`src/rtl/mult_pkg.sv`:
```
// mult_pkg: shared state encoding and default sizing for the sequential multiplier.
package mult_pkg;
    localparam int DEF_WIDTH = 16;
    localparam int DEF_CNT_W = 5;
    typedef enum logic [1:0] {
        IDLE = 2'b00,
        RUN  = 2'b01,
        DONE = 2'b10
    } state_t;
endpackage

```
`src/rtl/shift_add_datapath.sv`:
```
// shift_add_datapath: accumulator, shifting multiplicand and multiplier for shift-and-add.
module shift_add_datapath #(
    parameter int WIDTH = 16
) (
    input  logic               clk,
    input  logic               rst_n,
    input  logic               load_i,
    input  logic               step_i,
    input  logic [WIDTH-1:0]   a_i,
    input  logic [WIDTH-1:0]   b_i,
    output logic [2*WIDTH-1:0] acc_nxt_o
);
    logic [2*WIDTH-1:0] acc_q, acc_d, mcand_q, mcand_d;
    logic [WIDTH-1:0]   mplier_q, mplier_d;

    // acc_nxt_o includes the current step's add so the top can capture the final sum
    always_comb begin
        acc_nxt_o = mplier_q[0] ? acc_q + mcand_q : acc_q;
        acc_d     = load_i ? '0 : step_i ? acc_nxt_o : acc_q;
        mcand_d   = load_i ? {{WIDTH{1'b0}}, a_i} : step_i ? mcand_q << 1 : mcand_q;
        mplier_d  = load_i ? b_i : step_i ? mplier_q >> 1 : mplier_q;
    end

    always_ff @(posedge clk or negedge rst_n) begin
        if (!rst_n) begin
            acc_q    <= '0;
            mcand_q  <= '0;
            mplier_q <= '0;
        end else begin
            acc_q    <= acc_d;
            mcand_q  <= mcand_d;
            mplier_q <= mplier_d;
        end
    end
endmodule

```
`src/rtl/seq_multiplier.sv`:
```
// seq_multiplier: fixed-latency unsigned shift-and-add multiplier with a one-cycle done strobe.
module seq_multiplier
    import mult_pkg::*;
#(
    parameter int WIDTH = DEF_WIDTH,
    parameter int CNT_W = DEF_CNT_W
) (
    input  logic               clk,
    input  logic               rst_n,
    input  logic               start,
    input  logic [WIDTH-1:0]   a,
    input  logic [WIDTH-1:0]   b,
    output logic               busy,
    output logic               done,
    output logic [2*WIDTH-1:0] product
);
    state_t             state_q, state_d;
    logic [CNT_W-1:0]   count_q, count_d;
    logic [2*WIDTH-1:0] product_q, product_d, acc_nxt;
    logic               busy_q, done_q, load, step;

    shift_add_datapath #(.WIDTH(WIDTH)) u_dp (
        .clk       (clk),
        .rst_n     (rst_n),
        .load_i    (load),
        .step_i    (step),
        .a_i       (a),
        .b_i       (b),
        .acc_nxt_o (acc_nxt)
    );

    always_comb begin
        state_d   = state_q;
        count_d   = count_q;
        product_d = product_q;
        load      = 1'b0;
        step      = 1'b0;
        unique case (state_q)
            IDLE: begin
                load    = start;
                count_d = '0;
                state_d = start ? RUN : IDLE;
            end
            RUN: begin
                step    = 1'b1;
                count_d = count_q + CNT_W'(1);
                if (count_q == CNT_W'(WIDTH - 1)) begin
                    product_d = acc_nxt;
                    state_d   = DONE;
                end
            end
            DONE:    state_d = IDLE;
            default: state_d = IDLE;
        endcase
    end

    // Outputs come straight from flops so they stay stable through the clk-high phase
    always_ff @(posedge clk or negedge rst_n) begin
        if (!rst_n) begin
            state_q   <= IDLE;
            count_q   <= '0;
            product_q <= '0;
            busy_q    <= 1'b0;
            done_q    <= 1'b0;
        end else begin
            state_q   <= state_d;
            count_q   <= count_d;
            product_q <= product_d;
            busy_q    <= state_d != IDLE;
            done_q    <= state_d == DONE;
        end
    end

    assign busy    = busy_q;
    assign done    = done_q;
    assign product = product_q;
endmodule

```
`config.mk`:
```
export PLATFORM = ihp-sg13g2
export DESIGN_NAME = seq_multiplier
export DESIGN_NICKNAME = d
export VERILOG_FILES = /design/src/rtl/mult_pkg.sv /design/src/rtl/shift_add_datapath.sv /design/src/rtl/seq_multiplier.sv
export SDC_FILE = /design/constraint.sdc
export NUM_CORES = 1
export LEC_CHECK = 0
export BUFFER_PORTS_ARGS = -buffer_cell sg13g2_buf_2
export CAP_MARGIN = 20
export CORE_MARGIN = 20
export CORE_UTILIZATION = 60
export CTS_CLUSTER_DIAMETER = 100
export DETAILED_ROUTE_END_ITERATION = 10
export GPL_TIMING_DRIVEN = 0
export PLACE_DENSITY = 0.82
export REMOVE_ABC_BUFFERS = 1
export SKIP_CTS_REPAIR_TIMING = 1
export SLEW_MARGIN = 20
export SYNTH_ARGS = -nofsm -noshare
export SYNTH_HDL_FRONTEND = slang
export SYNTH_SLANG_ARGS = --single-unit
```
`constraint.sdc`:
```
create_clock -name clk -period 6.2 [get_ports clk]
set_input_delay 0.62 -clock clk [delete_from_list [all_inputs] [get_ports clk]]
set_output_delay 0.62 -clock clk [all_outputs]
set_load 0.02 [all_outputs]
```
==> results of run 1 <==
## registers in the layout, indices dropped and copies added (netlist names)
register	count
u_dp.mplier_q	16
product	32
state_q	1
u_dp.acc_q	32
busy	1
done	1
count_q	5
u_dp.mcand_q	32
## critical path: cells and delay by family (launching register included)
| family | cells | cell delay, ns |
|---|---|---|
| AO/OA/AOI/OAI | 5 | 1.00 |
| buffers and inverters | 1 | 0.16 |
| flip-flops | 1 | 0.20 |
| multiplexers | 1 | 0.11 |
| AND/OR/NAND/NOR | 6 | 0.92 |
## how the worst max path moves through the flow
stage	startpoint	endpoint	slack (ns)
after global placement	done	product[30]	0.33
after detailed placement	u_dp.acc_q[8]	product[25]	3.77
after floorplan	done	product[30]	2.48
after CTS	u_dp.acc_q[8]	u_dp.acc_q[25]	3.72
after global routing	u_dp.acc_q[8]	u_dp.acc_q[25]	3.53
final	u_dp.acc_q[8]	u_dp.acc_q[25]	3.69
## metal layers
metal	track usage (%)	vias up	wire length, µm
Metal1	-	3387	-
Metal2	25.8	3019	13200
Metal3	15.7	237	11200
Metal4	0.0389	0	1350
Metal5	0	-	0
## cells by family after synthesis
kind of cell	count (synthesis)	synth area share, %
AND/OR/NAND/NOR	307	20.0
AO/OA/AOI/OAI	261	20.4
buffers and inverters	135	7.45
flip-flops	120	45.3
XOR/XNOR	60	6.71
multiplexers	2	0.279
## power by group
group	switching [mW]	internal [mW]	total [mW]
Sequential	0.170	1.44	1.61
Combinational	0.559	0.372	0.931
Clock	0.306	0.767	1.07
Total	1.03	2.58	3.61
## synthesized netlist by cell type
cell	count	area (µm²)
nor3_1	26	236
and2_1	20	181
and3_2	2	25.4
xor2_1	26	377
buf_1	78	566
a21oi_2	2	29.0
or4_1	1	14.5
xnor2_1	34	494
buf_4	4	58.1
a21o_1	32	406
a221oi_1	8	116
buf_2	4	36.3
nand2_1	124	900
or3_1	6	76.2
or2_1	13	118
a22oi_1	59	640
nor2b_1	5	45.4
dfrbpq_1	120	5880
nor3_2	1	16.3
buf_16	1	45.4
nor2_1	49	356
inv_1	48	261
a21oi_1	33	299
and3_1	7	88.9
nand3_1	21	191
nand3b_1	3	38.1
nand2_2	1	10.9
mux2_1	2	36.3
nand2b_1	8	72.6
and4_1	1	14.5
nor4_1	4	43.5
nand4_1	15	163
o21ai_1	127	1150
## stage by stage
step           utilization, %  hold WS [ns]  total power [mW]
6_report                 71.6         0.275              3.61
5_1_grt                  71.6         0.289              3.79
4_1_cts                  71.6         0.281              3.61
3_5_place_dp             64.2         0.275              2.53
3_3_place_gp             61.1         0.271              2.45
2_1_floorplan               -         0.263              2.21
## cell type report
type                       instances  area (µm²)  share of cell area (%)
sequential                       120        5880                    38.9
inverter                          48         261                    1.73
clock buffer                      49        1500                    9.96
timing repair buffer             158        1270                    8.41
multi-input combinational        630        6140                    40.7
clock inverter                     8        43.5                   0.288
==> flow_summary_export.csv, run 1 <==
group,metric,value,unit
flow_run,cap_viol_max_count,0,
route,avgViaCountPerCell,6.56,
die,die_y,187,µm
die,dieArea,0.0350,mm²
clock_tree,cts.sinks,120,
route,final_antenna_net_count,0,
cells_and_area,n_antenna_cell,0,
sta,drv_slew,0,
logic_synthesis,ys_ff_latch,120,
cells_and_area,final_nets,1042,
route,drc,0,
power_and_ir_drop,p_per_area,239,mW/mm²
global_route,grt_use_total,10.1,%
die,fp.dieW,187,µm
die,initial_utilization,61.6,%
logic_synthesis,netlist_area,0.0130,mm²
placed_design,numPortBuffers,68,
logic_synthesis,yosysWarnings,1,
sta,relSlewSlack,87.4,%
route,via_count,6643,
critical_path,required,6.44,ns
critical_path,slowest_stage,"a221oi_1",
placed_design,dp_cells,956,
run_status,outcome,"finished, violations left",
placed_design,gp_congestion,0.509,
clock_tree,cts_root_buf,"buf_8",
sta,tns,0,ns
logic_synthesis,synth-seq-area-share,45.3,%
cells_and_area,final_cell_mix,"127 x o21ai_1, 124 x nand2_1, 120 x dfrbpq_1",
clock_tree,clk_pin_slew_worst_paths,0.02,ns
critical_path,reg2reg_depth,13,
cells_and_area,drive_gt1_share,12.1,%
min_path,hp-class,"register to register",
power_and_ir_drop,p_leak,476,nW
die,io_pins,69,
placed_design,dpl_cell_area,0.0136,mm²
die,taps,0,
critical_path,r2r-start,"u_dp.acc_q[8]",
global_route,grt_max_degree,17,
clock_tree,numCtsBuffers,49,
min_path,hold_start,"product[28]",
sta,timing.fmax,0.398,GHz
sta,drv_fanout,1,
cells_and_area,fillers,987,
cells_and_area,area_growth,16.3,%
sta,finalWorstSetupSlack,3.69,ns
clock_tree,h-tree-depth,5,
clock_tree,clk_latency,0.37,ns
route,drt_iter0_markers,372,
logic_synthesis,synthCells,885,
sta,rsz0062_at_grt,"no",
cells_and_area,layout_commonest_cell,"o21ai_1",
sta,setup_violations,0,
sta,fin_crit,2.51,ns
logic_synthesis,syn_area_per_cell,14.7,µm²
sta,tightest_slew,0.316,ns
critical_path,crit_chain,"buf_1, and3_1, o21ai_1, nand3_1, and3_1, a221oi_1, a21oi_2, or3_1, a221oi_1, or3_1, nand3_1, o21ai_1, mux2_1",
cells_and_area,instances_no_fill,1013,
die,rows,38,
critical_path,start_kind,"register",
sta,hold_violations,0,
critical_path,endpoint_kind,"register",
min_path,whs_path_depth,2,
placed_design,pre_cts_slack,3.77,ns
clock_tree,cts_tree,"built",
critical_path,worst_ep_arrival_time,2.76,ns
min_path,holdPathEnd,"product[28]",
route,wl_per_cell,25.5,µm
sta,post-route-period-util,40.6,%
critical_path,crit_fanout,8,
sta,clock_skew,0.00693,ns
global_route,grt_pass1_wl,40800,µm
run_status,violations,"max-fanout violations",
critical_path,critPathKind,"register to register",
critical_path,r2r_slack,3.69,ns
global_route,grt_pass1_vias,6428,
clock_tree,clock_path_buffers,3,
power_and_ir_drop,ir_drop,5.60,mV
route,dr.pass1.iters,5,
global_route,grt-ovfl-total,0,
placed_design,dp_hpwl,18600,µm
cells_and_area,fin_area,0.0151,mm²
critical_path,max_stage_delay,0.30,ns
die,core,0.0211,mm²
logic_synthesis,ys_types,33,
route,routed_wl,25800,µm
global_route,antenna_found_initial,0,
critical_path,worstReg2RegEnd,"u_dp.acc_q[25]",
(Power assumes the default switching activity.)
==> run 2: changes to the inputs <==
- CORE_UTILIZATION: 60 -> 54
- PLACE_DENSITY: 0.82 -> 0.78
- clock period: 6.2 -> 2.3 ns (I/O delays scaled with it)
==> run 2 against run 1 <==
Effect of this change: the run still ends with max-fanout violations unresolved; flip-flop and latch count did not move; core utilization fell by 6.3 points; clock skew fell by 0.00096 ns; non-clock buffer count rose by 17; worst setup slack got worse by 3.5 ns; die area rose by 8.7%; sequential share of layout area fell by 0.38 points; critical endpoint is now product[31].
==> flow_summary_export.csv, run 2 (synthesis gave the netlist of run 1 again) <==
group,metric,value,unit
min_path,whs_path_depth,3,
sta,drv_slew,0,
critical_path,critPathKind,"register to register",
critical_path,crit_fanout,8,
cells_and_area,fin_util,65.3,%
sta,post-route-period-util,93.7,%
route,dr.pass1.iters,5,
power_and_ir_drop,p_per_area,642,mW/mm²
route,dr_wl_metal3,11800,µm
route,wl_metal2,13500,µm
cells_and_area,multiInputGateArea,0.00615,mm²
power_and_ir_drop,p_comb_share,26.2,%
die,dieArea,0.0381,mm²
clock_tree,cts.sinks,120,
global_route,grt-ovfl-total,0,
critical_path,crit_chain,"buf_1, buf_1, inv_1, nor2_1, buf_1, buf_2, nand2_1, buf_1, buf_1, buf_1, buf_1, nor3_1, o21ai_1, nand4_1",
global_route,grt_pass1_wl,41700,µm
clock_tree,clock_path_buffers,3,
critical_path,slowest_stage,"buf_1",
die,fp.dieW,195,µm
sta,fin_crit,2.16,ns
route,via_count,6648,
clock_tree,cts_root_buf,"buf_8",
global_route,grt_pass1_vias,6380,
die,taps,0,
sta,clock_skew,0.00597,ns
flow_run,cap_viol_max_count,0,
route,routed_wl,26600,µm
min_path,hp-class,"primary input to register",
critical_path,required,2.55,ns
clock_tree,clk_latency,0.37,ns
critical_path,worst_ep_arrival_time,2.40,ns
power_and_ir_drop,seqPwrFrac,44.4,%
route,wl_per_cell,25.8,µm
route,drt_iter0_markers,391,
placed_design,numPortBuffers,68,
critical_path,max_stage_delay,0.22,ns
critical_path,critical_path.top_delay_family,"buffers and inverters",
run_status,outcome,"finished, violations left",
die,core,0.0234,mm²
global_route,grt_max_degree,17,
route,top_layer,"Metal4",
power_and_ir_drop,p_leak,609,nW
die,rows,40,
placed_design,gp_congestion,0.520,
critical_path,cp_common_cell,"buf_1",
die,die_y,195,µm
route,drc,0,
critical_path,critPathBufInv,9,
power_and_ir_drop,clkPwrFrac,29.5,%
cells_and_area,n_antenna_cell,0,
route,avgViaCountPerCell,6.45,
sta,timing.fmax,0.464,GHz
global_route,grt_use_total,9.24,%
cells_and_area,ff_latch_area,0.00588,mm²
power_and_ir_drop,p_int,6.98,mW
sta,relSlewSlack,88.5,%
sta,drv_fanout,1,
placed_design,dp_hpwl,19500,µm
cells_and_area,drive_gt1_share,12.7,%
critical_path,endpoint_kind,"register",
sta,tightest_slew,0.287,ns
sta,hold_violations,0,
clock_tree,numCtsBuffers,49,
global_route,antenna_found_initial,0,
clock_tree,clk_pin_slew_worst_paths,0.02,ns
cells_and_area,area_growth,17.4,%
placed_design,dp_cells,962,
route,final_antenna_net_count,0,
power_and_ir_drop,p_switching,2.81,mW
critical_path,cp.depth,14,
die,io_pins,69,
route,dr_wl_metal4,1210,µm
run_status,violations,"max-fanout violations",
sta,setup_violations,0,
die,initial_utilization,55.6,%
power_and_ir_drop,ir_drop,8.86,mV
critical_path,reg2reg_depth,14,
cells_and_area,layout_commonest_cell,"o21ai_1",
clock_tree,cts_tree,"built",
cells_and_area,fillers,1172,
critical_path,start_kind,"register",
cells_and_area,final_nets,1059,
power_and_ir_drop,p_sw_share,28.7,%
critical_path,r2r_slack,0.14,ns
clock_tree,h-tree-depth,5,
cells_and_area,final_cell_mix,"127 x o21ai_1, 124 x nand2_1, 119 x dfrbpq_1",
cells_and_area,instances_no_fill,1030,
-- run 2: cell count changes in the layout (fill, tap and decap cells not counted), sizes merged --
cell / change
buf: +17
-- run 2: final timing paths --
check                             from                 to
setup / recovery            state_q[0]        product[31]
hold / removal                   b[12]  u_dp.mplier_q[12]
setup reg to reg            state_q[0]        product[31]
hold reg to reg            product[26]        product[26]
max in group asynchronous        rst_n        product[13]
min in group asynchronous        rst_n   u_dp.mcand_q[15]
-- run 2: area by class of cell --
| cell class | count | share of cell area (%) |
|---|---|---|
| clock buffers | 49 | 9.86 |
| clock inverters | 8 | 0.285 |
| inverters | 48 | 1.71 |
| multi-input cells | 630 | 40.3 |
| flip-flops and latches | 120 | 38.6 |
| repair buffers | 175 | 9.28 |
-- run 2: layer usage --
metal	track usage (%)	up-vias
Metal1	-	3407
Metal2	23.2	2998
Metal3	14.6	243
Metal4	0.116	0
Metal5	0	-
-- run 2: worst min-delay path, delay by kind of cell --
| kind | cells | cell delay (ns) |
|---|---|---|
| buffers and inverters | 1 | 0.06 |
| AO/OA/AOI/OAI | 2 | 0.12 |
-- run 2: metrics by stage --
stage | cell area (µm²) | setup WS (ns) | power [mW] | setup TNS, ns | hold slack [ns]
after floorplan | 12300 | -1.42 | 5.94 | -64.69 | 0.263
after global placement | 12900 | -3.52 | 6.62 | -249.60 | 0.271
after detailed placement | 13600 | -0.115 | 6.85 | -0.583 | 0.275
after CTS | 15100 | -0.132 | 9.76 | -0.690 | 0.0539
after global routing | 15300 | -0.0294 | 10.3 | -0.0946 | 0.0534
final | 15300 | 0.145 | 9.80 | 0 | 0.0742
-- run 2: power groups by stage --
stage	clock network, mW	registers [mW]	logic [mW]
after CTS	2.90	4.34	2.51
after detailed placement	0	4.36	2.49
after global routing	3.02	4.42	2.85
final	2.89	4.35	2.56
after floorplan	0	4.44	1.50
after global placement	0	4.49	2.12
==> run 3: changes to the inputs <==
- GPL_TIMING_DRIVEN: 0 -> default
==> run 3 against run 2 <==
Effect of this change: the flow still finishes with violations (max-fanout violations); final area is 1.2% lower; worst setup slack better by 0.0050 ns; register-to-register slack hardly changed; sequential share of layout area is 0.46 points higher; die area is the same; largest power group unchanged; critical path depth fell by 2; wire length shrank 8.1%; largest cell class unchanged.
==> flow_summary_export.csv, run 3 (synthesis gave the netlist of run 1 again) <==
group,metric,value,unit
placed_design,dp_cells,948,
route,dr.pass1.iters,4,
die,die_y,195,µm
critical_path,crit_fanout,8,
route,via_count,6511,
global_route,grt_pass1_wl,38700,µm
sta,relSlewSlack,85.1,%
die,taps,0,
critical_path,r2r_slack,0.15,ns
critical_path,critPathKind,"register to register",
sta,drv_fanout,1,
cells_and_area,drive_gt1_share,12.5,%
die,fp.dieW,195,µm
clock_tree,cts_root_buf,"buf_8",
placed_design,dpl_cell_area,0.0135,mm²
route,wl_per_cell,24.2,µm
critical_path,worst_ep_arrival_time,2.40,ns
route,final_antenna_net_count,0,
critical_path,worstReg2RegEnd,"u_dp.acc_q[30]",
min_path,whs_path_depth,3,
route,drc,0,
cells_and_area,final_cell_mix,"127 x o21ai_1, 124 x nand2_1, 120 x dfrbpq_1",
clock_tree,cts_tree,"built",
sta,drv_slew,0,
power_and_ir_drop,p_per_area,642,mW/mm²
clock_tree,clock_path_buffers,3,
sta,holdWs,0.0737,ns
die,rows,40,
cells_and_area,final_nets,1037,
placed_design,dp_hpwl,18000,µm
run_status,violations,"max-fanout violations",
run_status,outcome,"finished, violations left",
global_route,antenna_found_initial,0,
flow_run,cap_viol_max_count,0,
global_route,grt_use_total,8.46,%
min_path,holdPathEnd,"u_dp.mplier_q[2]",
sta,setup_violations,0,
clock_tree,clk_latency,0.37,ns
die,io_pins,69,
route,drt_iter0_markers,428,
sta,fin_crit,2.15,ns
min_path,hold_start,"b[2]",
die,dieArea,0.0381,mm²
global_route,grt-ovfl-total,0,
cells_and_area,area_growth,16.0,%
critical_path,reg2reg_depth,12,
sta,tightest_slew,0.374,ns
sta,post-route-period-util,93.5,%
cells_and_area,fin_area,0.0151,mm²
sta,clock_skew,0.00528,ns
clock_tree,clk_pin_slew_worst_paths,0.02,ns
critical_path,r2r-start,"u_dp.mcand_q[6]",
sta,rsz0062_at_grt,"no",
cells_and_area,n_antenna_cell,0,
clock_tree,numCtsBuffers,49,
global_route,grt_max_degree,17,
min_path,hp-class,"primary input to register",
power_and_ir_drop,p_leak,618,nW
route,routed_wl,24400,µm
cells_and_area,layout_commonest_cell,"o21ai_1",
power_and_ir_drop,ir_drop,34.9,mV
sta,finalWorstSetupSlack,0.150,ns
sta,timing.fmax,0.465,GHz
placed_design,gp_congestion,0.522,
global_route,grt_pass1_vias,6310,
sta,hold_violations,0,
critical_path,endpoint_kind,"register",
placed_design,pre_cts_slack,0.0929,ns
route,avgViaCountPerCell,6.46,
die,core,0.0234,mm²
cells_and_area,instances_no_fill,1008,
clock_tree,cts.sinks,120,
critical_path,start_kind,"register",
critical_path,required,2.55,ns
die,initial_utilization,55.6,%
placed_design,numPortBuffers,68,
power_and_ir_drop,p_total,9.68,mW
clock_tree,h-tree-depth,5,
==> run 3: cell count changes in the layout (fill, tap and decap cells not counted) <==
cell | before | now
buf_4 | 2 | 0
a21oi_1 | 32 | 33
a21oi_2 | 3 | 2
dfrbpq_2 | 1 | 0
buf_1 | 101 | 82
buf_2 | 72 | 71
dfrbpq_1 | 119 | 120
==> run 3: how the worst max path moves through the flow <==
stage | startpoint | cells past startpoint | slack, ns | endpoint
global placement | u_dp.acc_q[3] | 12 | 0.18 | u_dp.acc_q[25]
finish | u_dp.mcand_q[6] | 12 | 0.15 | u_dp.acc_q[30]
detailed placement | u_dp.acc_q[3] | 12 | 0.09 | product[25]
CTS | u_dp.mcand_q[6] | 12 | 0.08 | product[25]
global route | u_dp.mcand_q[6] | 12 | 0.03 | u_dp.acc_q[30]
floorplan | done | 6 | -1.42 | product[30]
==> run 3: metrics by stage <==
stage	setup TNS, ns	utilization (%)
2_1_floorplan	-64.69	-
3_3_place_gp	0	57.8
3_5_place_dp	0	57.8
4_1_cts	0	64.4
5_1_grt	0	64.5
6_report	0	64.5
==> run 3: final cells by class <==
| type | instances | area [µm²] |
|---|---|---|
| sequential | 120 | 5880 |
| multi-input combinational | 630 | 6140 |
| timing repair buffer | 153 | 1240 |
| clock buffer | 49 | 1500 |
| fill | 1181 | 8300 |
| clock inverter | 8 | 43.5 |
| inverter | 48 | 261 |
==> run 3: per-layer routing <==
metal	part of all wire (%)	up-vias	wire, µm	global-route usage, %
Metal1	-	3361	-	-
Metal4	4.8	2	1160	0.0928
Metal5	0.082	-	20	0
Metal3	44	223	10800	13.4
Metal2	51	2925	12400	21.2
==> run 3: worst max-delay path, cell delays in order (launching register included) <==
cell and delay [ns]:
dfrbpq_1 0.26, and2_1 0.14, or4_1 0.11, nand3_1 0.12, and3_1 0.12, a221oi_1 0.24, a21oi_2 0.11, nor3_2 0.17
o21ai_1 0.12, a221oi_1 0.27, xnor2_1 0.17, and3_1 0.15, o21ai_1 0.06
==> run 3: power by group <==
group | internal, mW | switching, mW
Combinational | 0.999 | 1.42
Sequential | 3.88 | 0.503
Clock | 2.07 | 0.813
Total | 6.94 | 2.74
